This design was run with modified .lib files in place of the original ASAP7 PDK's. Gate delays, capacitances and power were changed (see the excerpt below), so these are not the results of the original ASAP7. The PDK's .lef, .gds and wire RC files are unchanged.

<file path="src/rtl/dbg_hex_tx.sv">
// Debug UART transmitter: renders a latched 16-bit word as four uppercase hex digits plus CR LF,
// 8N1, LSB first. One request per line; requests while busy are dropped.
module dbg_hex_tx #(
    parameter int unsigned CLK_FREQ = 100_000_000,
    parameter int unsigned BAUD     = 1_000_000
) (
    input  logic        clk_i,
    input  logic        reset_ni,
    input  logic        start_i,
    input  logic [15:0] data_i,
    output logic        tx_o,
    output logic        busy_o,
    output logic        done_o
);

    localparam int unsigned CLKS_PER_BIT = CLK_FREQ / BAUD;
    localparam int unsigned CNT_W = (CLKS_PER_BIT > 1) ? $clog2(CLKS_PER_BIT) : 1;
    localparam logic [CNT_W-1:0] BAUD_LAST = CNT_W'(CLKS_PER_BIT - 1);

    if (CLKS_PER_BIT < 2) begin : g_bad_baud
        $error("dbg_hex_tx: CLK_FREQ / BAUD must be at least 2");
    end

    typedef enum logic [1:0] {
        StIdle,
        StStart,
        StData,
        StStop
    } state_e;

    state_e           r_state, w_state;
    logic [CNT_W-1:0] r_baud, w_baud;
    logic [2:0]       r_bit, w_bit;
    logic [2:0]       r_char, w_char_idx;
    logic [15:0]      r_word, w_word;
    logic             r_tx, w_tx;
    logic             r_busy, w_busy;
    logic             r_done, w_done;

    logic [7:0]       w_char;
    logic             w_bit_end;
    logic [2:0]       w_next_bit;

    function automatic logic [7:0] hex_ascii(input logic [3:0] n);
        // 'A' - 10 = 0x37
        return (n < 4'd10) ? (8'h30 + {4'h0, n}) : (8'h37 + {4'h0, n});
    endfunction

    always_comb begin
        case (r_char)
            3'd0:    w_char = hex_ascii(r_word[15:12]);
            3'd1:    w_char = hex_ascii(r_word[11:8]);
            3'd2:    w_char = hex_ascii(r_word[7:4]);
            3'd3:    w_char = hex_ascii(r_word[3:0]);
            3'd4:    w_char = 8'h0D;
            default: w_char = 8'h0A;
        endcase
    end

    assign w_bit_end  = (r_baud == BAUD_LAST);
    assign w_next_bit = r_bit + 3'd1;

    always_comb begin
        w_state    = r_state;
        w_baud     = r_baud;
        w_bit      = r_bit;
        w_char_idx = r_char;
        w_word     = r_word;
        w_tx       = r_tx;
        w_busy     = r_busy;
        w_done     = 1'b0;

        case (r_state)
            StIdle: begin
                w_tx   = 1'b1;
                w_busy = 1'b0;
                if (start_i) begin
                    w_state    = StStart;
                    w_word     = data_i;
                    w_baud     = '0;
                    w_bit      = '0;
                    w_char_idx = '0;
                    w_tx       = 1'b0;
                    w_busy     = 1'b1;
                end
            end
            StStart: begin
                if (w_bit_end) begin
                    w_baud  = '0;
                    w_state = StData;
                    w_tx    = w_char[0];
                end else begin
                    w_baud = r_baud + CNT_W'(1);
                end
            end
            StData: begin
                if (w_bit_end) begin
                    w_baud = '0;
                    if (r_bit == 3'd7) begin
                        w_state = StStop;
                        w_bit   = '0;
                        w_tx    = 1'b1;
                    end else begin
                        w_bit = w_next_bit;
                        w_tx  = w_char[w_next_bit];
                    end
                end else begin
                    w_baud = r_baud + CNT_W'(1);
                end
            end
            StStop: begin
                if (w_bit_end) begin
                    w_baud = '0;
                    if (r_char == 3'd5) begin
                        w_state = StIdle;
                        w_busy  = 1'b0;
                        w_done  = 1'b1;
                        w_tx    = 1'b1;
                    end else begin
                        // Next start bit follows the stop bit with no idle gap.
                        w_char_idx = r_char + 3'd1;
                        w_state    = StStart;
                        w_tx       = 1'b0;
                    end
                end else begin
                    w_baud = r_baud + CNT_W'(1);
                end
            end
            default: begin
                w_state = StIdle;
                w_tx    = 1'b1;
                w_busy  = 1'b0;
            end
        endcase
    end

    always_ff @(posedge clk_i or negedge reset_ni) begin
        if (!reset_ni) begin
            r_state <= StIdle;
            r_baud  <= '0;
            r_bit   <= '0;
            r_char  <= '0;
            r_word  <= '0;
            r_tx    <= 1'b1;
            r_busy  <= 1'b0;
            r_done  <= 1'b0;
        end else begin
            r_state <= w_state;
            r_baud  <= w_baud;
            r_bit   <= w_bit;
            r_char  <= w_char_idx;
            r_word  <= w_word;
            r_tx    <= w_tx;
            r_busy  <= w_busy;
            r_done  <= w_done;
        end
    end

    assign tx_o   = r_tx;
    assign busy_o = r_busy;
    assign done_o = r_done;

endmodule

</file>
<file path="config.mk">
export PLATFORM = asap7
export DESIGN_NAME = dbg_hex_tx
export DESIGN_NICKNAME = d
export VERILOG_FILES = /design/src/rtl/dbg_hex_tx.sv
export SDC_FILE = /design/constraint.sdc
export NUM_CORES = 1
export LEC_CHECK = 0
export BUFFER_PORTS_ARGS = -buffer_cell BUFx2_ASAP7_75t_R
export CORE_ASPECT_RATIO = 1.2
export CORE_MARGIN = 1
export CORE_UTILIZATION = 55
export CORNER = WC
export DETAILED_ROUTE_END_ITERATION = 10
export GPL_TIMING_DRIVEN = 0
export PLACE_DENSITY_LB_ADDON = 0.15
export SYNTH_ARGS = -nofsm -noshare
export SYNTH_HDL_FRONTEND = slang
export SYNTH_SLANG_ARGS = --single-unit
export WC_NLDM_LIB_FILES = /design/modified/asap7sc7p5t_AO_RVT_SS_nldm_211120.lib /design/modified/asap7sc7p5t_INVBUF_RVT_SS_nldm_220122.lib /design/modified/asap7sc7p5t_OA_RVT_SS_nldm_211120.lib /design/modified/asap7sc7p5t_SIMPLE_RVT_SS_nldm_211120.lib /design/modified/asap7sc7p5t_SEQ_RVT_SS_nldm_220123.lib
</file>
<file path="constraint.sdc">
# times in ps, capacitances in fF
create_clock -name clk_i -period 479 [get_ports clk_i]
set_clock_uncertainty 15 [all_clocks]
set_input_delay 95.8 -clock clk_i [delete_from_list [all_inputs] [get_ports clk_i]]
set_output_delay 95.8 -clock clk_i [all_outputs]
set_load 1 [all_outputs]
</file>
<file path="asap7_excerpts/config.mk">
# Some lines of asap7/config.mk
# A value set with ?= is a default, which the design's own settings replace.
export DONT_USE_CELLS          = *x1p*_ASAP7* *xp*_ASAP7*
export DONT_USE_CELLS          += SDF* ICG*
export IO_PLACER_H             ?= M4
export IO_PLACER_V             ?= M5
export PLACE_DENSITY ?= 0.60
export MIN_ROUTING_LAYER       ?= M2
export MIN_CLK_ROUTING_LAYER   ?= M4
export MAX_ROUTING_LAYER       ?= M7
</file>
<file path="asap7_excerpts/tech.lef">
# Some lines of asap7/lef/asap7_tech_1x_201209.lef
LAYER M2
  TYPE ROUTING ;
  DIRECTION HORIZONTAL ;
  WIDTH 0.018 ;
  PITCH 0.045 0.036 ;
END M2
LAYER M3
  TYPE ROUTING ;
  DIRECTION VERTICAL ;
  PITCH 0.036 ;
  WIDTH 0.018 ;
END M3
LAYER M4
  TYPE ROUTING ;
  DIRECTION HORIZONTAL ;
  PITCH 0.048 ;
  WIDTH 0.024 ;
END M4
LAYER M5
  TYPE ROUTING ;
  DIRECTION VERTICAL ;
  PITCH 0.048 ;
  WIDTH 0.024 ;
END M5
LAYER M6
  TYPE ROUTING ;
  DIRECTION HORIZONTAL ;
  PITCH 0.064 ;
  WIDTH 0.032 ;
END M6
LAYER M7
  TYPE ROUTING ;
  DIRECTION VERTICAL ;
  PITCH 0.064 ;
  WIDTH 0.032 ;
  TYPE ROUTING ;
  DIRECTION VERTICAL ;
END M7
# Some lines of asap7/lef/asap7sc7p5t_28_R_1x_220121a.lef
SITE asap7sc7p5t
  CLASS CORE ;
  SIZE 0.054 BY 0.270 ;
END asap7sc7p5t
</file>
<file path="asap7_excerpts/setRC.tcl">
# Some lines of asap7/setRC.tcl
# Resistance in kohm and capacitance in fF, per um of wire. Final timing uses extracted values instead.
set_layer_rc -layer M2 -resistance 4.62311E-02 -capacitance 1.84542E-01
set_layer_rc -layer M3 -resistance 3.63251E-02 -capacitance 1.53955E-01
set_layer_rc -layer M4 -resistance 2.03083E-02 -capacitance 1.89434E-01
set_layer_rc -layer M5 -resistance 1.93005E-02 -capacitance 1.71593E-01
set_layer_rc -layer M6 -resistance 1.18619E-02 -capacitance 1.76146E-01
set_layer_rc -layer M7 -resistance 1.25311E-02 -capacitance 1.47030E-01
set_wire_rc -signal -resistance 3.23151E-02 -capacitance 1.73323E-01
set_wire_rc -clock -resistance 5.13971E-02 -capacitance 1.44549E-01
</file>
<file path="asap7_excerpts/modified/cells.lib">
/* modified .lib: these are not the original PDK's values */
/* An excerpt, not the whole library; the values are the modified ones that the flow read. It holds,
   for a selection of cell families, the type with the most instances after synthesis of the first
   run. It also covers part of the worst setup path after layout of the first run. Delay tables are
   given for some arcs of that path, cut to the rows and columns near its slews and loads. Of an
   arc's conditions, only those that set its delay on the path are kept. Further tables are
   examples, with their first few index points only. All files have the units and conditions of the
   first. Other cells, attributes and tables are omitted. */
/* /design/modified/asap7sc7p5t_AO_RVT_SS_nldm_211120.lib (modified) */
library (asap7sc7p5t_AO_RVT_SS_nldm_211120) {
  delay_model : table_lookup;
  capacitive_load_unit (1,ff);
  leakage_power_unit : "1pW";
  time_unit : "1ps";
  voltage_unit : "1V";
  nom_voltage : 0.63;
  lu_table_template (delay_template_7x7_x1) {
    variable_1 : input_net_transition;
    variable_2 : total_output_net_capacitance;
  }
  power_lut_template (power_template_7x7_x1) {
    variable_1 : input_transition_time;
    variable_2 : total_output_net_capacitance;
  }
  cell (AO21x1_ASAP7_75t_R) {
    area : 0.08748;
    leakage_power () {
      value : 2185.93;
    }
    pin (Y) {
      direction : output;
      function : "(A1 * A2) + (B)";
      max_capacitance : 46.08;
      internal_power () {
        related_pin : "B";
        when : "(!A1 * !A2)";
        rise_power (power_template_7x7_x1) {
          index_1 ("5, 10");
          index_2 ("0.72, 1.44");
          values ( \
            "0.0941268, 0.0972146", \
            "0.0914003, 0.0946076" \
          );
        }
      }
    }
    pin (A1) {
      direction : input;
      capacitance : 0.612262;
    }
    pin (A2) {
      direction : input;
      capacitance : 0.62862;
    }
    pin (B) {
      direction : input;
      capacitance : 0.629678;
    }
  }
  cell (AO221x1_ASAP7_75t_R) {
    area : 0.1458;
    pin (Y) {
      direction : output;
      function : "(A1 * A2) + (B1 * B2) + (C)";
      max_capacitance : 46.08;
      timing () {
        related_pin : "C";
        timing_sense : positive_unate;
        timing_type : combinational;
        when : "(A1 * !A2 * B1 * !B2)";
        cell_fall (delay_template_7x7_x1) {
          index_1 ("5, 10, 20");
          index_2 ("0.72, 1.44, 2.88");
          values ( \
            "28.9387, 32.546, 38.4184", \
            "29.7336, 33.3419, 39.2306", \
            "31.1661, 34.773, 40.6717" \
          );
        }
      }
    }
    pin (A1) {
      direction : input;
      capacitance : 0.520214;
    }
    pin (A2) {
      direction : input;
      capacitance : 0.481555;
    }
    pin (B1) {
      direction : input;
      capacitance : 0.575551;
    }
    pin (B2) {
      direction : input;
      capacitance : 0.536763;
    }
    pin (C) {
      direction : input;
      capacitance : 0.532995;
    }
  }
}
/* /design/modified/asap7sc7p5t_INVBUF_RVT_SS_nldm_220122.lib (modified) */
library (asap7sc7p5t_INVBUF_RVT_SS_nldm_211120) {
  lu_table_template (delay_template_7x7_x1) {
    variable_1 : input_net_transition;
    variable_2 : total_output_net_capacitance;
  }
  cell (BUFx2_ASAP7_75t_R) {
    area : 0.0729;
    leakage_power () {
      value : 2923.15;
    }
    pin (Y) {
      direction : output;
      function : "A";
      max_capacitance : 92.16;
      timing () {
        related_pin : "A";
        timing_sense : positive_unate;
        timing_type : combinational;
        cell_fall (delay_template_7x7_x1) {
          index_1 ("10, 20, 40");
          index_2 ("2.88, 5.76, 11.52");
          values ( \
            "21.4039, 26.3877, 35.5078", \
            "23.6924, 28.6695, 37.8058", \
            "28.1267, 33.084, 42.1255" \
          );
        }
      }
    }
    pin (A) {
      direction : input;
      capacitance : 0.45585;
    }
  }
  cell (INVx1_ASAP7_75t_R) {
    area : 0.04374;
    leakage_power () {
      value : 1131.45;
    }
    pin (Y) {
      direction : output;
      function : "!A";
      max_capacitance : 46.08;
      timing () {
        related_pin : "A";
        timing_sense : negative_unate;
        timing_type : combinational;
        cell_rise (delay_template_7x7_x1) {
          index_1 ("5, 10");
          index_2 ("0.72, 1.44");
          values ( \
            "5.66354, 8.33528", \
            "6.67213, 9.36231" \
          );
        }
      }
    }
    pin (A) {
      direction : input;
      capacitance : 0.677156;
    }
  }
}
/* /design/modified/asap7sc7p5t_OA_RVT_SS_nldm_211120.lib (modified) */
library (asap7sc7p5t_OA_RVT_SS_nldm_211120) {
  lu_table_template (delay_template_7x7_x1) {
    variable_1 : input_net_transition;
    variable_2 : total_output_net_capacitance;
  }
  cell (OA211x2_ASAP7_75t_R) {
    area : 0.11664;
    pin (Y) {
      direction : output;
      function : "(A1 * B * C) + (A2 * B * C)";
      max_capacitance : 92.16;
      timing () {
        related_pin : "C";
        timing_sense : positive_unate;
        timing_type : combinational;
        when : "(A1 * A2 * B)";
        cell_fall (delay_template_7x7_x1) {
          index_1 ("10, 20, 40");
          index_2 ("1.44, 2.88, 5.76");
          values ( \
            "30.7202, 34.1123, 39.4333", \
            "32.5381, 35.9359, 41.2307", \
            "36.5464, 39.9251, 45.2444" \
          );
        }
      }
    }
    pin (A1) {
      direction : input;
      capacitance : 0.479669;
    }
    pin (A2) {
      direction : input;
      capacitance : 0.510287;
    }
    pin (B) {
      direction : input;
      capacitance : 0.386839;
    }
    pin (C) {
      direction : input;
      capacitance : 0.397665;
    }
  }
  cell (OA21x2_ASAP7_75t_R) {
    area : 0.10206;
    leakage_power () {
      value : 4092.92;
    }
    pin (Y) {
      direction : output;
      function : "(A1 * B) + (A2 * B)";
      max_capacitance : 92.16;
    }
    pin (A1) {
      direction : input;
      capacitance : 0.543785;
    }
    pin (A2) {
      direction : input;
      capacitance : 0.575499;
    }
    pin (B) {
      direction : input;
      capacitance : 0.563504;
    }
  }
}
/* /design/modified/asap7sc7p5t_SIMPLE_RVT_SS_nldm_211120.lib (modified) */
library (asap7sc7p5t_SIMPLE_RVT_SS_nldm_211120) {
  lu_table_template (delay_template_7x7_x1) {
    variable_1 : input_net_transition;
    variable_2 : total_output_net_capacitance;
  }
  power_lut_template (power_template_7x7_x1) {
    variable_1 : input_transition_time;
    variable_2 : total_output_net_capacitance;
  }
  cell (AND2x2_ASAP7_75t_R) {
    area : 0.08748;
    pin (Y) {
      direction : output;
      function : "(A * B)";
      max_capacitance : 92.16;
      timing () {
        related_pin : "A";
        timing_sense : positive_unate;
        timing_type : combinational;
        cell_fall (delay_template_7x7_x1) {
          index_1 ("5, 10, 20");
          index_2 ("1.44, 2.88, 5.76");
          values ( \
            "22.017, 25.5202, 31.4556", \
            "23.2069, 26.7148, 32.648", \
            "25.8286, 29.3448, 35.2788" \
          );
        }
      }
    }
    pin (A) {
      direction : input;
      capacitance : 0.483296;
    }
    pin (B) {
      direction : input;
      capacitance : 0.529619;
    }
  }
  cell (AND3x1_ASAP7_75t_R) {
    area : 0.08748;
    leakage_power () {
      value : 1477.64;
    }
    pin (Y) {
      direction : output;
      function : "(A * B * C)";
      max_capacitance : 46.08;
    }
    pin (A) {
      direction : input;
      capacitance : 0.592561;
    }
    pin (B) {
      direction : input;
      capacitance : 0.552024;
    }
    pin (C) {
      direction : input;
      capacitance : 0.55117;
    }
  }
  cell (NAND2x1_ASAP7_75t_R) {
    area : 0.08748;
    leakage_power () {
      value : 1366.67;
    }
    pin (Y) {
      direction : output;
      function : "(!A) + (!B)";
      max_capacitance : 46.08;
      timing () {
        related_pin : "A";
        timing_sense : negative_unate;
        timing_type : combinational;
        cell_rise (delay_template_7x7_x1) {
          index_1 ("5, 10, 20");
          index_2 ("0.72, 1.44");
          values ( \
            "10.5673, 13.9181", \
            "11.7281, 15.1076", \
            "14.2255, 17.5846" \
          );
        }
      }
    }
    pin (A) {
      direction : input;
      capacitance : 1.04514;
    }
    pin (B) {
      direction : input;
      capacitance : 1.04462;
    }
  }
  cell (NOR2x1_ASAP7_75t_R) {
    area : 0.08748;
    leakage_power () {
      value : 1433.68;
    }
    pin (Y) {
      direction : output;
      function : "(!A * !B)";
      max_capacitance : 46.08;
      timing () {
        related_pin : "A";
        timing_sense : negative_unate;
        timing_type : combinational;
        cell_rise (delay_template_7x7_x1) {
          index_1 ("5, 10, 20");
          index_2 ("0.72, 1.44, 2.88");
          values ( \
            "13.2475, 17.6651, 26.4038", \
            "14.798, 19.2483, 28.023", \
            "17.4821, 21.9657, 30.7938" \
          );
        }
      }
      internal_power () {
        related_pin : "B";
        rise_power (power_template_7x7_x1) {
          index_1 ("5, 10");
          index_2 ("0.72, 1.44");
          values ( \
            "0.273966, 0.277954", \
            "0.266621, 0.271404" \
          );
        }
      }
    }
    pin (A) {
      direction : input;
      capacitance : 1.06243;
    }
    pin (B) {
      direction : input;
      capacitance : 1.07989;
    }
  }
  cell (OR3x1_ASAP7_75t_R) {
    area : 0.08748;
    leakage_power () {
      value : 1057.53;
    }
    pin (Y) {
      direction : output;
      function : "(A) + (B) + (C)";
      max_capacitance : 46.08;
    }
    pin (A) {
      direction : input;
      capacitance : 0.642539;
    }
    pin (B) {
      direction : input;
      capacitance : 0.597757;
    }
    pin (C) {
      direction : input;
      capacitance : 0.598366;
    }
  }
  cell (OR5x1_ASAP7_75t_R) {
    area : 0.11664;
    pin (Y) {
      direction : output;
      function : "(A) + (B) + (C) + (D) + (E)";
      max_capacitance : 46.08;
      timing () {
        related_pin : "D";
        timing_sense : positive_unate;
        timing_type : combinational;
        cell_fall (delay_template_7x7_x1) {
          index_1 ("5, 10, 20, 40");
          index_2 ("0.72, 1.44");
          values ( \
            "54.2459, 59.7726", \
            "55.1229, 60.6505", \
            "56.6447, 62.1711", \
            "59.2122, 64.7342" \
          );
        }
      }
    }
    pin (A) {
      direction : input;
      capacitance : 0.565178;
    }
    pin (B) {
      direction : input;
      capacitance : 0.508645;
    }
    pin (C) {
      direction : input;
      capacitance : 0.506837;
    }
    pin (D) {
      direction : input;
      capacitance : 0.508335;
    }
    pin (E) {
      direction : input;
      capacitance : 0.551854;
    }
  }
  cell (TIEHIx1_ASAP7_75t_R) {
    area : 0.04374;
    leakage_power () {
      value : 1.28651;
    }
    pin (H) {
      direction : output;
      function : "1";
    }
  }
  cell (XNOR2x1_ASAP7_75t_R) {
    area : 0.17496;
    leakage_power () {
      value : 3622.76;
    }
    pin (Y) {
      direction : output;
      function : "(A * B) + (!A * !B)";
      max_capacitance : 46.08;
      timing () {
        related_pin : "A";
        timing_sense : positive_unate;
        timing_type : combinational;
        when : "B";
        cell_rise (delay_template_7x7_x1) {
          index_1 ("5, 10, 20");
          index_2 ("0.72, 1.44, 2.88");
          values ( \
            "23.8548, 26.7291, 31.4403", \
            "25.0674, 27.875, 32.7587", \
            "27.969, 30.6731, 35.4423" \
          );
        }
      }
    }
    pin (A) {
      direction : input;
      capacitance : 1.74138;
    }
    pin (B) {
      direction : input;
      capacitance : 1.7524;
    }
  }
}
/* /design/modified/asap7sc7p5t_SEQ_RVT_SS_nldm_220123.lib (modified) */
library (asap7sc7p5t_SEQ_RVT_SS_nldm_220123) {
  lu_table_template (delay_template_7x7) {
    variable_1 : input_net_transition;
    variable_2 : total_output_net_capacitance;
  }
  power_lut_template (passive_power_template_7x1) {
    variable_1 : input_transition_time;
  }
  cell (DFFASRHQNx1_ASAP7_75t_R) {
    area : 0.37908;
    leakage_power () {
      value : 3884.26;
    }
    pin (QN) {
      direction : output;
      function : "IQN";
      max_capacitance : 46.08;
      timing () {
        related_pin : "CLK";
        timing_sense : non_unate;
        timing_type : rising_edge;
        cell_fall (delay_template_7x7) {
          index_1 ("10, 20, 40");
          index_2 ("1.44, 2.88, 5.76");
          values ( \
            "50.3534, 58.1625, 69.4573", \
            "52.3763, 60.1882, 71.4879", \
            "56.1737, 63.9909, 75.2829" \
          );
        }
      }
    }
    pin (CLK) {
      direction : input;
      capacitance : 0.433982;
      internal_power () {
        when : "(!D * !RESETN * !SETN * !QN)";
        rise_power (passive_power_template_7x1) {
          index_1 ("5, 10");
          values ( \
            "0.212268, 0.210696" \
          );
        }
      }
    }
    pin (D) {
      direction : input;
      capacitance : 0.527811;
    }
    pin (RESETN) {
      direction : input;
      capacitance : 0.704025;
    }
    pin (SETN) {
      direction : input;
      capacitance : 1.02641;
    }
    ff (IQN,IQNN) {
      clear : "!SETN";
      clocked_on : "CLK";
      next_state : "!D";
      preset : "!RESETN";
    }
  }
}
</file>
(results with the modified .lib)
## Word-level counts from Yosys, hierarchy flattened

Index checks and enable logic that the tools add are counted.

| word-level totals | value |
|---|---|
| register bits | 34 |
| word-level logic and storage cells | 89 |
| output and inout port bits | 3 |

| cells by class | value |
|---|---|
| reductions and logical operators | 11 |
| order comparisons | 5 |
| equal/unequal tests | 17 |
| add/subtract/negate cells | 11 |
| muxes and demuxes | 37 |

Operators by type and width:

| operator | count |
|---|---|
| adder 6 x 4 -> 7 bit, first input constant | 8 |
| two-way mux 7 bit | 6 |
| case mux 7 bit (5 select lines) | 1 |
| less-than comparator 4 bit, second input constant | 4 |
| two-way mux 3 bit | 5 |
| inequality test 2 bit, second input constant | 7 |
| case mux 7 bit (2 select lines) | 1 |
| two-way mux 1 bit | 13 |
| case mux 3 bit (2 select lines) | 2 |
| two-way mux 2 bit | 5 |
| == test 3 bit, second input constant | 3 |
| AND reduction 3 bit | 3 |
| case mux 2 bit (4 select lines) | 1 |
| adder 7 x 1 -> 7 bit, second input constant | 1 |
| == test 7 bit, second input constant | 1 |
| adder 3 x 1 -> 3 bit, second input constant | 2 |
| == test 3 x 2 -> 1 bit, second input constant | 2 |
| AND reduction 5 bit | 1 |
| == test 2 bit, second input constant | 2 |
| less-than comparator 3 x 4 -> 1 bit, second input constant | 1 |
| case mux 1 bit (4 select lines) | 1 |
| AND reduction 4 bit | 1 |
| nonzero test 2 bit | 2 |
| binary-select mux 1 bit (select 3 bit) | 1 |
| other kinds (7) | 7 |

## Depth between registers and ports, before layout

Gate-level depths: netlist of the first run.

| depth | value |
|---|---|
| depth in word-level cells | 8 |
| gate-level depth with buffers | 8 |
| gate-level depth less buffers | 7 |

## Worst setup path after synthesis of the first run

Ideal clock, no wire load.

| timing | value |
|---|---|
| path kind | reg-to-reg |
| start | register r_baud[5] |
| end | register r_bit[2] |
| slack | 211.6 ps |
| setup time | 18.8 ps |
| arrival time | 233.6 ps |
| cell stages (with the launch flop) | 8 |
| required time | 445.2 ps |
| period minus slack after synthesis | 267.4 ps |
| cells stage by stage | DFFASRHQNx1 -> INVx1 -> AND4x1 -> AND3x1 -> NAND2x1 -> OR4x1 -> AO21x1 -> OAI21x1 |

| between the ends | value |
|---|---|
| word-level cells in the longest chain between the ends | 3 |

RTL lines:

| what | RTL line | source |
|---|---|---|
| start: declaration | 32 | `logic [CNT_W-1:0] r_baud, w_baud;` |
| start signal: assignment | 149 | `r_baud <= w_baud;` |
| == test 7 bit | 60 | `assign w_bit_end = (r_baud == BAUD_LAST);` |
| inequality test 2 bit (no source line) | n/a |  |
| AND reduction 3 bit (no source line) | n/a |  |
| end signal: assignment | 150 | `r_bit <= w_bit;` |
| end: declaration | 33 | `logic [2:0] r_bit, w_bit;` |

Every way passes these cells.
A chain may end at the register's enable or synchronous reset.

## Worst setup path after layout of the first run

| timing | value |
|---|---|
| start | register r_char[2] |
| end | register r_tx, in the netlist tx_o |

| between the ends | value |
|---|---|
| word-level cells in the longest chain between the ends | 7 |
| elaborated cells between the ends (all ways) | 15 |

RTL lines:

| what | RTL line | source |
|---|---|---|
| start: declaration | 34 | `logic [2:0] r_char, w_char_idx;` |
| start signal: assignment | 151 | `r_char <= w_char_idx;` |
| == test 3 bit, or another cell as far along | 50 | `case (r_char)` |
| case mux 7 bit (5 select lines) | 50 |  |
| binary-select mux 1 bit (select 3 bit) | 105 | `w_tx = w_char[w_next_bit];` |
| two-way mux 1 bit (not written as such) | 105 |  |
| two-way mux 1 bit | 99 | `if (r_bit == 3'd7) begin` |
| two-way mux 1 bit | 97 | `if (w_bit_end) begin` |
| case mux 1 bit (4 select lines) * | 73 | `case (r_state)` |
| end signal: assignment | 153 | `r_tx <= w_tx;` |
| end: declaration | 36 | `logic r_tx, w_tx;` |

Mark *: on every way between the ends. The rest lies on a longest branch, timed or not. The select of a mux whose other input is x is not followed.

## Use of the excerpt's cells after synthesis of the first run

Cells by type:

| cell type | count | area (µm²) |
|---|---|---|
| AO21x1 | 37 | 3.237 |
| DFFASRHQNx1 | 34 | 12.889 |
| NOR2x1 | 28 | 2.449 |
| INVx1 | 24 | 1.050 |
| AND3x1 | 13 | 1.137 |
| OA21x2 | 10 | 1.021 |
| BUFx2 | 10 | 0.729 |
| NAND2x1 | 8 | 0.700 |
| AND2x2 | 6 | 0.525 |
| OR3x1 | 6 | 0.525 |
| XNOR2x1 | 4 | 0.700 |
| OA211x2 | 3 | 0.350 |
| AO221x1 | 2 | 0.292 |
| OR5x1 | 2 | 0.233 |
| TIEHIx1 | 1 | 0.044 |
| types not in the excerpt (17) | 59 | 7.086 |
| total | 247 | 32.965 |

## Worst setup path after layout of the first run, arc by arc

Extracted parasitics: loads include the wires, and delays are computed at the effective capacitance, not at the whole load.

| launch | value |
|---|---|
| path kind | reg-to-reg |
| clock arrival at the launching flip-flop | 46.9 ps |

Arcs:

| cell type | arc | edges | input wire delay (ps) | input slew (ps) | fanout | output load (fF) | arc delay (ps) | output arrival (ps) |
|---|---|---|---|---|---|---|---|---|
| DFFASRHQNx1 | CLK -> QN | rise -> fall | 0.0 | 33.9 | 5 | 3.76 | 66.1 | 112.9 |
| BUFx2 | A -> Y | fall -> fall | 0.5 | 39.0 | 10 | 8.34 | 36.3 | 149.7 |
| AND3x1 | C -> Y | fall -> fall | 0.3 | 32.5 | 2 | 1.13 | 25.1 | 175.2 |
| AND2x2 | A -> Y | fall -> fall | 0.1 | 12.6 | 1 | 1.07 | 23.0 | 198.2 |
| OR5x1 | D -> Y | fall -> fall | 0.2 | 10.0 | 1 | 0.60 | 54.2 | 252.6 |
| OA211x2 | C -> Y | fall -> fall | 0.0 | 18.9 | 1 | 0.68 | 30.5 | 283.2 |
| AO221x1 | C -> Y | fall -> fall | 0.1 | 11.0 | 1 | 0.71 | 29.8 | 313.0 |

| at the end point | value |
|---|---|
| arrival time | 313.1 ps |
| required time | 506.7 ps |
| slack | 193.7 ps |

(results with the modified .lib)
==> results of run 1 <==
-- registers in the layout (all words and copies together), names as in the netlist --
register,flops
busy_o,1
done_o,1
r_baud,7
r_bit,3
r_char,3
r_state,2
r_word,16
tx_o,1
-- power by group through the flow --
stage	Clock, W	Sequential, W	Combinational, W
after global placement	0	0.000124	0.000189
after CTS	0.0000828	0.000123	0.000191
after floorplan	0	0.000122	0.000173
after global routing	0.0000844	0.000125	0.000200
final	0.0000824	0.000123	0.000192
after detailed placement	0	0.000125	0.000191
-- synthesized netlist by cell type, types with 6 or more instances --
cell / count
AND3x1: 13
NOR2x1: 28
AND4x1: 9
DFFASRHQNx1: 34
OAI21x1: 9
BUFx3: 6
NAND2x1: 8
INVx1: 24
BUFx2: 10
AND2x2: 6
AO21x1: 37
AOI21x1: 6
OR3x1: 6
OA21x2: 10
-- critical path, stage by stage (launching register included) --
cell and delay, ps:
DFFASRHQNx1 66, BUFx2 36, AND3x1 25, AND2x2 23, OR5x1 54, OA211x2 31
AO221x1 30
-- metrics by stage --
| stage | cell area [µm²] | utilization |
|---|---|---|
| 6_report | 39.06 | 0.6648 |
| 5_1_grt | 39.06 | 0.6648 |
| 4_1_cts | 39.06 | 0.6648 |
| 3_5_place_dp | 37.75 | 0.6424 |
| 3_3_place_gp | 37.75 | 0.6424 |
| 2_1_floorplan | 34.41 | - |
-- cell usage in the layout (no fill, tap or decap), types with 4 or more instances in the layout --
cell type / Yosys / routed
AND2x2: 6 / 6
AND3x1: 13 / 13
AND4x1: 9 / 9
AO21x1: 37 / 37
AOI21x1: 6 / 6
BUFx2: 10 / 36
BUFx3: 6 / 6
DFFASRHQNx1: 34 / 34
INVx1: 24 / 24
NAND2x1: 8 / 8
NOR2x1: 28 / 28
OA21x2: 10 / 10
OAI21x1: 9 / 9
OR3x1: 6 / 6
OR4x1: 4 / 4
TIEHIx1: 1 / 34
XNOR2x1: 4 / 4
XNOR2x2: 4 / 4
-- routing by layer --
metal,up-vias,GRT usage,share of wire
M1,937,-,-
M2,1268,0.1676,0.36
M3,102,0.1816,0.55
M4,20,0.02642,0.074
M5,0,0.01606,0.019
M6,0,0,0
M7,-,0,0
-- worst paths after layout --
check	startpoint	endpoint	slack, ps	cells after the start
setup reg to reg	r_char[2]	tx_o	194	6
setup / recovery	r_char[2]	tx_o	194	6
hold / removal	r_bit[2]	r_bit[2]	36	1
min in group asynchronous	reset_ni	r_char[0]	62	1
max in group asynchronous	reset_ni	tx_o	337	1
hold reg to reg	r_bit[2]	r_bit[2]	36	1
-- final cells by class --
class / count / share of cell area
well taps: 62 / 0.04629
plain buffers: 19 / 0.04330
inverters: 24 / 0.02688
flip-flops and latches: 34 / 0.3300
repair buffers: 21 / 0.03919
clock inverters: 1 / 0.001866
tie cells: 34 / 0.03807
clock buffers: 7 / 0.03173
multi-input cells: 169 / 0.4427
-- cells by family (layout without fill, tap and decap cells) --
| kind of cell | count (synthesis) | after routing | synth area share |
|---|---|---|---|
| flip-flops | 34 | 34 | 0.3910 |
| AND/OR/NAND/NOR | 84 | 84 | 0.2393 |
| AO/OA/AOI/OAI | 77 | 77 | 0.2446 |
| buffers and inverters | 43 | 72 | 0.08315 |
| XOR/XNOR | 8 | 8 | 0.04069 |
| other | 1 | 34 | 0.001327 |
==> summary.md, run 1 <==
| Metric | Value |
|---|---|
| Rows | 31 |
| Antenna viol nets, final | 0 |
| Yosys reg bits | 34 |
| Status | complete, no violations |
| Gate power share | 0.483 |
| Placer Congestion | 0.5637 |
| Die H | around 10 µm |
| Cell Area, Synth | 32.97 µm² |
| Layout cell share with drive strength beyond 1 | 0.2524 |
| Nature of the critical path startpoint | flip-flop |
| Port Buffers | 21 |
| Final Hold Fails | 0 |
| Async set-or-reset flop fraction in the synthesized netlist | 1.000 |
| FMAX | around 3.5 GHz |
| Critical Path AT | ~310 ps |
| Final cell count without fillers | 371 |
| Ant. Diodes | 0 |
| CTS Hold Bufs | 0 |
| GRT overflow | 0 |
| Multi-input logic area | 17.29 µm² |
| Power share of the clock group | 0.207 |
| Ports | 22 |
| Number of CTS-inserted buffers | 5 |
| Pre-CTS setup slack | 193.0 ps |
| Die width | 9.067 µm |
| Largest cells by area after synthesis | DFFASRHQNx1, AO21x1, NOR2x1 |
| Post-CTS Resized | 0 |
| Synthesis-to-finish area growth | 18.49% |
| Synth top area share | 0.3910 |
| Starting DRT DRC Count | 35 |
| GRT Total Usage | 0.08109 |
| CTS Root Cell | BUFx2 |
| HPWL after DPL | 448.7 µm |
| Area leader, netlist | DFFASRHQNx1 |
| First-pass GRT wire length | roughly 1000 µm |
| WL M2 | 207 µm |
| Pwr dens | just over 10000 nW/µm² |
| Final worst setup slack | just under 200 ps |
| Starting density of the core | 0.5610 |
| Ys flop type | DFFASRHQNx1 |
| Fillers | 349 |
| Clk buf depth | 2 |
| Storage element area | 12.89 µm² |
| DR vias | ~2300 |
| CTS Sinks | 34 |
| Critical Path RT | 507 ps |
| Largest net degree at the start of global routing | 35 |
| Worst-Skew Late Latency | 49 ps |
| Die area | between 90 and 100 µm² |
| Least-Margin Pin Slew | 150.5 ps |
| Leak | between 500 and 600 nW |
| # setup viols final | 0 |
| Reg power frac | 0.310 |
| Final Power | 0.0003976 W |
| Final worst hold slack | 36.04 ps |
| Critical path class | flip-flop to flip-flop |
| Yosys cell types | 32 |
| Core region area | 58.76 µm² |
| Placed Cells | 363 |
| Total Neg Setup Slack | 0 ps |
| Max-cap violations | 0 |
| Max VDD drop | ~2.9 mV |
| M4 WL | ~43 µm |
| CTS clk-pin slew, worst paths | 34 ps |
| Routed WL | 581 µm |
| Yosys warning total | 1 |
| Nets | 327 |
| Final period utilization | 0.5957 |
| P_sw | ~0.00013 W |
| Vias in the first global route | 2305 |
| Post-synthesis cell count | 247 |
| Worst Setup End Kind | flip-flop |
| H-Tree Depth | 2 |
| Post-CTS setup buffers | 0 |
| Drc violations | 0 |
| Vias per cell | ~6.3 |
| Max Slew Vio Count | 0 |
| Switch share | 0.3361 |
| Max Fanout on Critical Path | 10 |
| CTS tree | done |
| DR WL M3 | approximately 320 µm |
| Hold Crit Class | flip-flop to flip-flop |
| Post-Synthesis Mean Instance Area | 0.1335 µm² |
| RSZ-0062 raised after global routing | false |
| Rel. slew slack | 0.5296 |
| Tmin final | 285.3 ps |
| Pint | 0.0002634 W |
| Drt first pass iters | 4 |
| Seq/Total Area, Yosys | 0.3910 |
| Routed len/inst | 1.566 µm |
No activity file was read; power rests on OpenSTA's default activity.
==> inputs of run 2 (changes only) <==
--- a/config.mk
+++ b/config.mk
@@ -8,7 +8,7 @@
 export BUFFER_PORTS_ARGS = -buffer_cell BUFx2_ASAP7_75t_R
 export CORE_ASPECT_RATIO = 1.2
 export CORE_MARGIN = 1
-export CORE_UTILIZATION = 55
+export CORE_UTILIZATION = 54
 export CORNER = WC
 export DETAILED_ROUTE_END_ITERATION = 10
 export GPL_TIMING_DRIVEN = 0
==> constraint.sdc (replaced) <==
# times in ps, capacitances in fF
create_clock -name clk_i -period 250 [get_ports clk_i]
set_clock_uncertainty 15 [all_clocks]
set_input_delay 50 -clock clk_i [delete_from_list [all_inputs] [get_ports clk_i]]
set_output_delay 50 -clock clk_i [all_outputs]
set_load 1 [all_outputs]
(results with the modified .lib)
==> summary.md, run 2 (same netlist as run 1, synthesis figures left out) <==
| Metric | Value |
|---|---|
| Tmin final | 268.3 ps (-17.00 ps) |
| CP cell instances | BUFx6f > NOR2x2 > AND4x1 > OR2x2 > OA211x2 > AO21x1 > OA21x2 > AO221x1 |
| First-pass GRT wire length | 1073 µm (+7.5%) |
| CTS Sinks | 34 (unchanged) |
| FMAX | 3.727 GHz (+6.3%) |
| Nets | 363 (+11%) |
| # setup viols final | 4 (+4) |
| Slowest CP cell | DFFASRHQNx1 |
| Crit path largest cell delay | 52 ps (-14 ps) |
| Total Neg Setup Slack | -32.07 ps (-32.07 ps) |
| H-Tree Depth | 2 (unchanged) |
| CTS tree | done |
| Critical path class | flip-flop to flip-flop |
| Power share of the clock group | 0.099 (-0.108) |
| CTS Hold Bufs | 0 (unchanged) |
| Port Buffers | 21 (unchanged) |
| Final worst hold slack | 5.282 ps (-30.75 ps) |
| GRT Total Usage | 0.08471 (+0.003622) |
| Max VDD drop | 4.353 mV (+51%) |
| Final period utilization | 1.073 (+0.4777) |
| Routed WL | 643 µm (+11%) |
| Drc violations | 0 (unchanged) |
| Worst-Skew Late Latency | 47 ps (about the same) |
| Number of CTS-inserted buffers | 5 (unchanged) |
| Die H | 10.56 µm (+0.74%) |
| Core region area | 59.21 µm² (+0.77%) |
| Switch share | 0.3527 (+0.01650) |
| Die width | 9.132 µm (+0.72%) |
| Max reg flops | 16 (unchanged) |
| R2r setup slk | -18 ps (-212 ps) |
| Ant. Diodes | 0 (unchanged) |
| Final cell count without fillers | 407 (+9.7%) |
| Starting density of the core | 0.5568 (-0.004283) |
| Status | finished, violations left |
| Most common cell after layout, fill and taps aside | AO21x1 |
| Rows | 31 (unchanged) |
| Most flop-heavy register | r_word |
| Drt first pass iters | 4 (unchanged) |
| Least-Margin Pin Slew | 148.6 ps (-1.911 ps) |
| Nature of the critical path startpoint | flip-flop |
| Synthesis-to-finish area growth | 31.01% |
| CP top delay family | simple AND/OR/NAND/NOR gates |
| Final Hold Fails | 0 (unchanged) |
| Clk buf depth | 2 (unchanged) |
| Finished Cell Area | 43.19 µm² (+11%) |
| CTS clk-pin slew, worst paths | 34 ps (about the same) |
| Final worst setup slack | -18.34 ps (-212.0 ps) |
| Max Fanout on Critical Path | 10 (unchanged) |
| HPWL after DPL | 449.4 µm (+0.16%) |
| Layout cell share with drive strength beyond 1 | 0.3623 (+0.1099) |
| DP Area | 37.92 µm² (+0.46%) |
| Ports | 22 (unchanged) |
| Reg power frac | 0.283 (-0.027) |
| P_sw | 0.0002776 W (+110%) |
| Routed len/inst | 1.580 µm (+0.88%) |
| Antenna viol nets, final | 0 (unchanged) |
| Starting DRT DRC Count | 47 (+34%) |
| Die area | 96.42 µm² (+1.5%) |
| Largest net degree at the start of global routing | 35 (unchanged) |
| Placer Congestion | 0.5458 (-3.2%) |
| Vias in the first global route | 2366 (+2.6%) |
| Max Slew Vio Count | 0 (unchanged) |
| Crit path buf inv count | 1 (unchanged) |
| Fillers | 325 (-6.9%) |
| RSZ-0062 raised after global routing | true |
| Placed Cells | 363 (unchanged) |
| Gate power share | 0.618 (+0.135) |
| Most frequent cells in the layout | AO21x1, DFFASRHQNx1, TIEHIx1 |
| DR vias | 2533 (+8.9%) |
| Vias per cell | 6.224 (-0.78%) |
| Rel. slew slack | 0.5356 (+0.005971) |
| CTS Root Cell | BUFx2 |
| Max-cap violations | 0 (unchanged) |
| Regs by FF count | r_word x16, r_baud x7 |
| Critical Path RT | 265 ps (-242 ps) |
| Pint | 0.0005088 W (+93%) |
| Pwr dens | 18220 nW/µm² (+79%) |
| GRT overflow | 0 (unchanged) |
| Critical Path AT | 283 ps (-30 ps) |
| Worst Setup End Kind | flip-flop |
| Leak | 687.4 nW (+34%) |
| Failing checks | setup timing |
| Hold Crit Class | primary input to flip-flop |
[run 2: through the flow]
| stage | power (W) | util | worst slack [ps] |
|---|---|---|---|
| after CTS | 0.0007802 | 0.7198 | -15.28 |
| after floorplan | 0.0005676 | - | -15.18 |
| after detailed placement | 0.0006070 | 0.6405 | -25.71 |
| after global routing | 0.0008106 | 0.7294 | -20.30 |
| after global placement | 0.0006025 | 0.6405 | -25.87 |
| final | 0.0007870 | 0.7294 | -18.34 |
[run 2: worst paths after layout]
| check | startpoint | to | cells past startpoint |
|---|---|---|---|
| setup / recovery | r_char[0] | tx_o | 8 |
| hold / removal | data_i[10] | r_word[10] | 2 |
| setup reg to reg | r_char[0] | tx_o | 8 |
| hold reg to reg | r_bit[2] | r_bit[2] | 1 |
| max in group asynchronous | reset_ni | tx_o | 1 |
| min in group asynchronous | reset_ni | r_char[1] | 1 |
[run 2: area by class of cell]
class / count / area, µm² / share of cell area
plain buffers: 19 / 2.245 / 0.05199
clock buffers: 6 / 0.4811 / 0.01114
clock inverters: 2 / 0.1458 / 0.003376
inverters: 24 / 1.079 / 0.02498
multi-input cells: 169 / 18.05 / 0.4180
flip-flops and latches: 34 / 12.89 / 0.2984
well taps: 62 / 1.808 / 0.04186
tie cells: 34 / 1.487 / 0.03444
repair buffers: 57 / 5.001 / 0.1158
[run 2: repair_timing]
item / in CTS / in global routing
resized for setup: 23 / 6
pin swaps: 17 / 13
setup endpoints to repair: 28 / 20
hold endpoints to repair: 0 / 0
setup buffers: 32 / 4
[run 2: power groups by stage]
stage	Sequential (W)	Clock [W]	Combinational [W]
finish	0.000223	0.0000778	0.000486
global route	0.000226	0.0000816	0.000503
CTS	0.000222	0.0000785	0.000479
detailed placement	0.000240	0	0.000367
global placement	0.000239	0	0.000364
floorplan	0.000234	0	0.000334
[run 2: layer usage]
metal	vias up	part of all wire	wire length, µm	GRT usage
M4	20	0.068	44	0.02447
M3	129	0.55	353	0.1919
M5	0	0.025	16	0.02170
M2	1373	0.35	228	0.1702
M6	0	0	0	0
M1	1011	-	-	-
M7	-	0	0	0
[run 2: worst reg2reg max path, delay by kind of cell, from the launching register on]
kind | cells | stage delay, ps
flip-flops | 1 | 52
AO/OA/AOI/OAI | 4 | 71
AND/OR/NAND/NOR | 3 | 90
buffers and inverters | 1 | 23
==> inputs of run 3 (changes only) <==
--- a/config.mk
+++ b/config.mk
@@ -5,6 +5,7 @@
 export SDC_FILE = /design/constraint.sdc
 export NUM_CORES = 1
 export LEC_CHECK = 0
+export ABC_AREA = 1
 export BUFFER_PORTS_ARGS = -buffer_cell BUFx2_ASAP7_75t_R
 export CORE_ASPECT_RATIO = 1.2
 export CORE_MARGIN = 1
(results with the modified .lib)
==> summary.md, run 3 <==
| Metric | Value |
|---|---|
| Most frequent cells in the layout | INVx1, AO21x1, NAND2x1 |
| Seq/Total Area, Yosys | 0.3663 (-0.02463) |
| Starting DRT DRC Count | 43 (-8.5%) |
| First-pass GRT wire length | 1104 µm (+2.9%) |
| Max Fanout on Critical Path | 4 (-6) |
| Switch share | 0.2341 (-0.1185) |
| CTS Root Cell | BUFx2 |
| Pwr dens | 4610 nW/µm² (-75%) |
| DP Area | 40.02 µm² (+5.5%) |
| Max reg flops | 16 (unchanged) |
| Synthesis-to-finish area growth | 24.57% |
| Antenna viol nets, final | 0 (unchanged) |
| CP cell instances | OR3x1 > OR4x2 > BUFx6f > NAND2x2 > AO21x1 > AND2x2 |
| DR vias | 2662 (+5.1%) |
| Port Buffers | 20 (-4.8%) |
| Worst r2r src | r_baud[6] |
| P_sw | 0.00004731 W (-83%) |
| CP top delay family | simple AND/OR/NAND/NOR gates |
| Most flop-heavy register | r_word |
| Critical Path RT | 262 ps (-3 ps) |
| Most common cell after layout, fill and taps aside | INVx1 |
| Final Power | 0.0002021 W (-74%) |
| Vias per cell | 5.969 (-4.1%) |
| WL M2 | 243 µm (+6.6%) |
| Routed WL | 662 µm (+3.0%) |
| Max VDD drop | 2.771 mV (-36%) |
| CTS Hold Bufs | 0 (unchanged) |
| Post-Synthesis Mean Instance Area | 0.1189 µm² (-11%) |
| Final worst hold slack | 20.32 ps (+15.04 ps) |
| Drc violations | 0 (unchanged) |
| Reg power frac | 0.390 (+0.107) |
| Tmin final | 264.1 ps (-4.216 ps) |
| Leak | 813.1 nW (+18%) |
| Final period utilization | 1.057 (-0.01686) |
| Pre-CTS setup slack | -38.58 ps (-12.87 ps) |
| Worst Setup End Kind | flip-flop |
| Failing checks | setup timing |
| Critical path class | flip-flop to flip-flop |
| Placer Congestion | 0.5481 (+0.42%) |
| Drt first pass iters | 4 (unchanged) |
| CTS Sinks | 34 (unchanged) |
| Ys flop type | DFFASRHQNx1 |
| Gate power share | 0.061 (-0.557) |
| CTS tree | done |
| Max-cap violations | 0 (unchanged) |
| Vias in the first global route | 2597 (+9.8%) |
| Worst R2R Path Depth | 6 (-2) |
| Slowest CP cell | OR4x2 |
| R2r setup slk | -14 ps (+4 ps) |
| Hold Crit Class | primary input to flip-flop |
| Nets | 401 (+10%) |
| Final Hold Fails | 0 (unchanged) |
| Die width | 9.368 µm (+2.6%) |
| Layout cell share with drive strength beyond 1 | 0.2853 (-0.07698) |
| # setup viols final | 12 (+8) |
| Hold_sp | data_i[15] |
| DR WL M3 | 346 µm (-2.0%) |
| Yosys warning total | 1 (unchanged) |
| CTS clk-pin slew, worst paths | 32 ps (-2 ps) |
| Power share of the clock group | 0.549 (+0.450) |
| Most common cell in the netlist | INVx1 |
| Rows | 32 (+3.2%) |
| Hold EP | r_word[15] |
| Max Slew Vio Count | 0 (unchanged) |
| Largest cells by area after synthesis | DFFASRHQNx1, NAND2x1, AO21x1 |
| Clk buf depth | 2 (unchanged) |
| Number of cells on the critical path | 6 (-2) |
| RSZ-0062 raised after global routing | true |
| Async set-or-reset flop fraction in the synthesized netlist | 1.000 (unchanged) |
| Worst-Skew Late Latency | 46 ps (about the same) |
| Post-synth top cells | INVx1, NAND2x1, AO21x1 |
| Status | finished, violations left |
| Largest net degree at the start of global routing | 35 (unchanged) |
| Yosys cell types | 29 (-9.4%) |
| Cell Area, Synth | 35.18 µm² (+6.7%) |
| HPWL after DPL | 498.1 µm (+11%) |
| Area leader, netlist | DFFASRHQNx1 |
| Critical Path AT | 276 ps (-7 ps) |
| Crit path buf inv count | 1 (unchanged) |
| Routed len/inst | 1.484 µm (-6.0%) |
| Crit path largest cell delay | 63 ps (+11 ps) |
| Rel. slew slack | 0.5535 (+0.01799) |
| Worst flop-to-flop path endpoint | r_state[1] |
| Pint | 0.0001539 W (-70%) |
| Number of CTS-inserted buffers | 5 (unchanged) |
| Least-Margin Pin Slew | 142.9 ps (-5.756 ps) |
| Finished Cell Area | 43.83 µm² (+1.5%) |
| Fin util | 0.6958 (-0.03354) |
| Worst hold stages | 3 (+1) |
| Ports | 22 (unchanged) |
| Core region area | 62.99 µm² (+6.4%) |
| Die area | 101.6 µm² (+5.3%) |
| Post-synthesis cell count | 296 (+20%) |
| Synth top area share | 0.3663 (-0.02463) |
| M4 WL | 50 µm (+14%) |
| Starting density of the core | 0.5586 (+0.001812) |
| GRT Total Usage | 0.08262 (-0.002094) |
| Yosys reg bits | 34 (unchanged) |
| H-Tree Depth | 2 (unchanged) |
| Regs by FF count | r_word x16, r_baud x7 |
| Die H | 10.84 µm (+2.7%) |
| GRT overflow | 0 (unchanged) |
| Fillers | 360 (+11%) |
| Nature of the critical path startpoint | flip-flop |
| FMAX | 3.786 GHz (+1.6%) |
| Ant. Diodes | 0 (unchanged) |
| Final worst setup slack | -14.13 ps (+4.216 ps) |
[run 3: layer usage]
| layer | track usage | share of wire |
|---|---|---|
| M2 | 0.1784 | 0.37 |
| M3 | 0.1751 | 0.52 |
| M4 | 0.02134 | 0.076 |
| M5 | 0.02655 | 0.032 |
| M6 | 0 | 0 |
| M7 | 0 | 0 |
[run 3: kinds of logic after synthesis]
| family | synth area share |
|---|---|
| compound gates | 0.2321 |
| buf+inv | 0.1235 |
| flops | 0.3663 |
| xor+xnor | 0.02279 |
| simple gates | 0.2540 |
| other cells | 0.001243 |
[run 3: how the worst max path moves through the flow]
| stage | from | end | slack [ps] |
|---|---|---|---|
| final | r_baud[6] | r_state[1] | -14 |
| after global routing | r_baud[5] | r_bit[0] | -20 |
| after floorplan | r_baud[6] | r_char[2] | -29 |
| after detailed placement | r_baud[6] | r_char[2] | -39 |
| after global placement | r_baud[6] | r_char[2] | -38 |
| after CTS | r_baud[1] | r_bit[0] | -17 |
[run 3: power by group through the flow]
stage,clock [W],combinational (W),sequential (W)
2_1_floorplan,0,0.00000472,0.0000810
3_3_place_gp,0,0.0000120,0.0000810
3_5_place_dp,0,0.0000120,0.0000810
4_1_cts,0.000112,0.0000122,0.0000789
5_1_grt,0.000117,0.0000131,0.0000788
6_report,0.000111,0.0000123,0.0000789
[run 3: final cells by class]
class	instances	area, µm²	area share
Inverter	74	3.368	0.07685
Buffer	13	1.239	0.02828
Clock buffer	7	0.8748	0.01996
Timing Repair Buffer	46	4.024	0.09182
Tie cell	34	1.487	0.03393
Tap cell	64	1.866	0.04258
Multi-Input combinational cell	174	18.08	0.4125
Sequential cell	34	12.89	0.2941
[run 3: stage by stage]
| step | TNS [ps] | std cells |
|---|---|---|
| after floorplan | -133.6 | 329 |
| after global placement | -236.1 | 413 |
| after detailed placement | -246.1 | 413 |
| after CTS | -84.54 | 437 |
| after global routing | -162.5 | 446 |
| final | -96.98 | 446 |
[run 3: what timing repair did]
item                       in CTS  in global routing
pin swaps                       8                  7
setup buffers                  17                  9
setup endpoints to repair      22                 13
resized for setup              10                  8
cloned                          0                  0
[run 3: worst min-delay path, stage by stage]
cell    delay [ps]
BUFx2           14
AND3x1          16
AO21x1          16
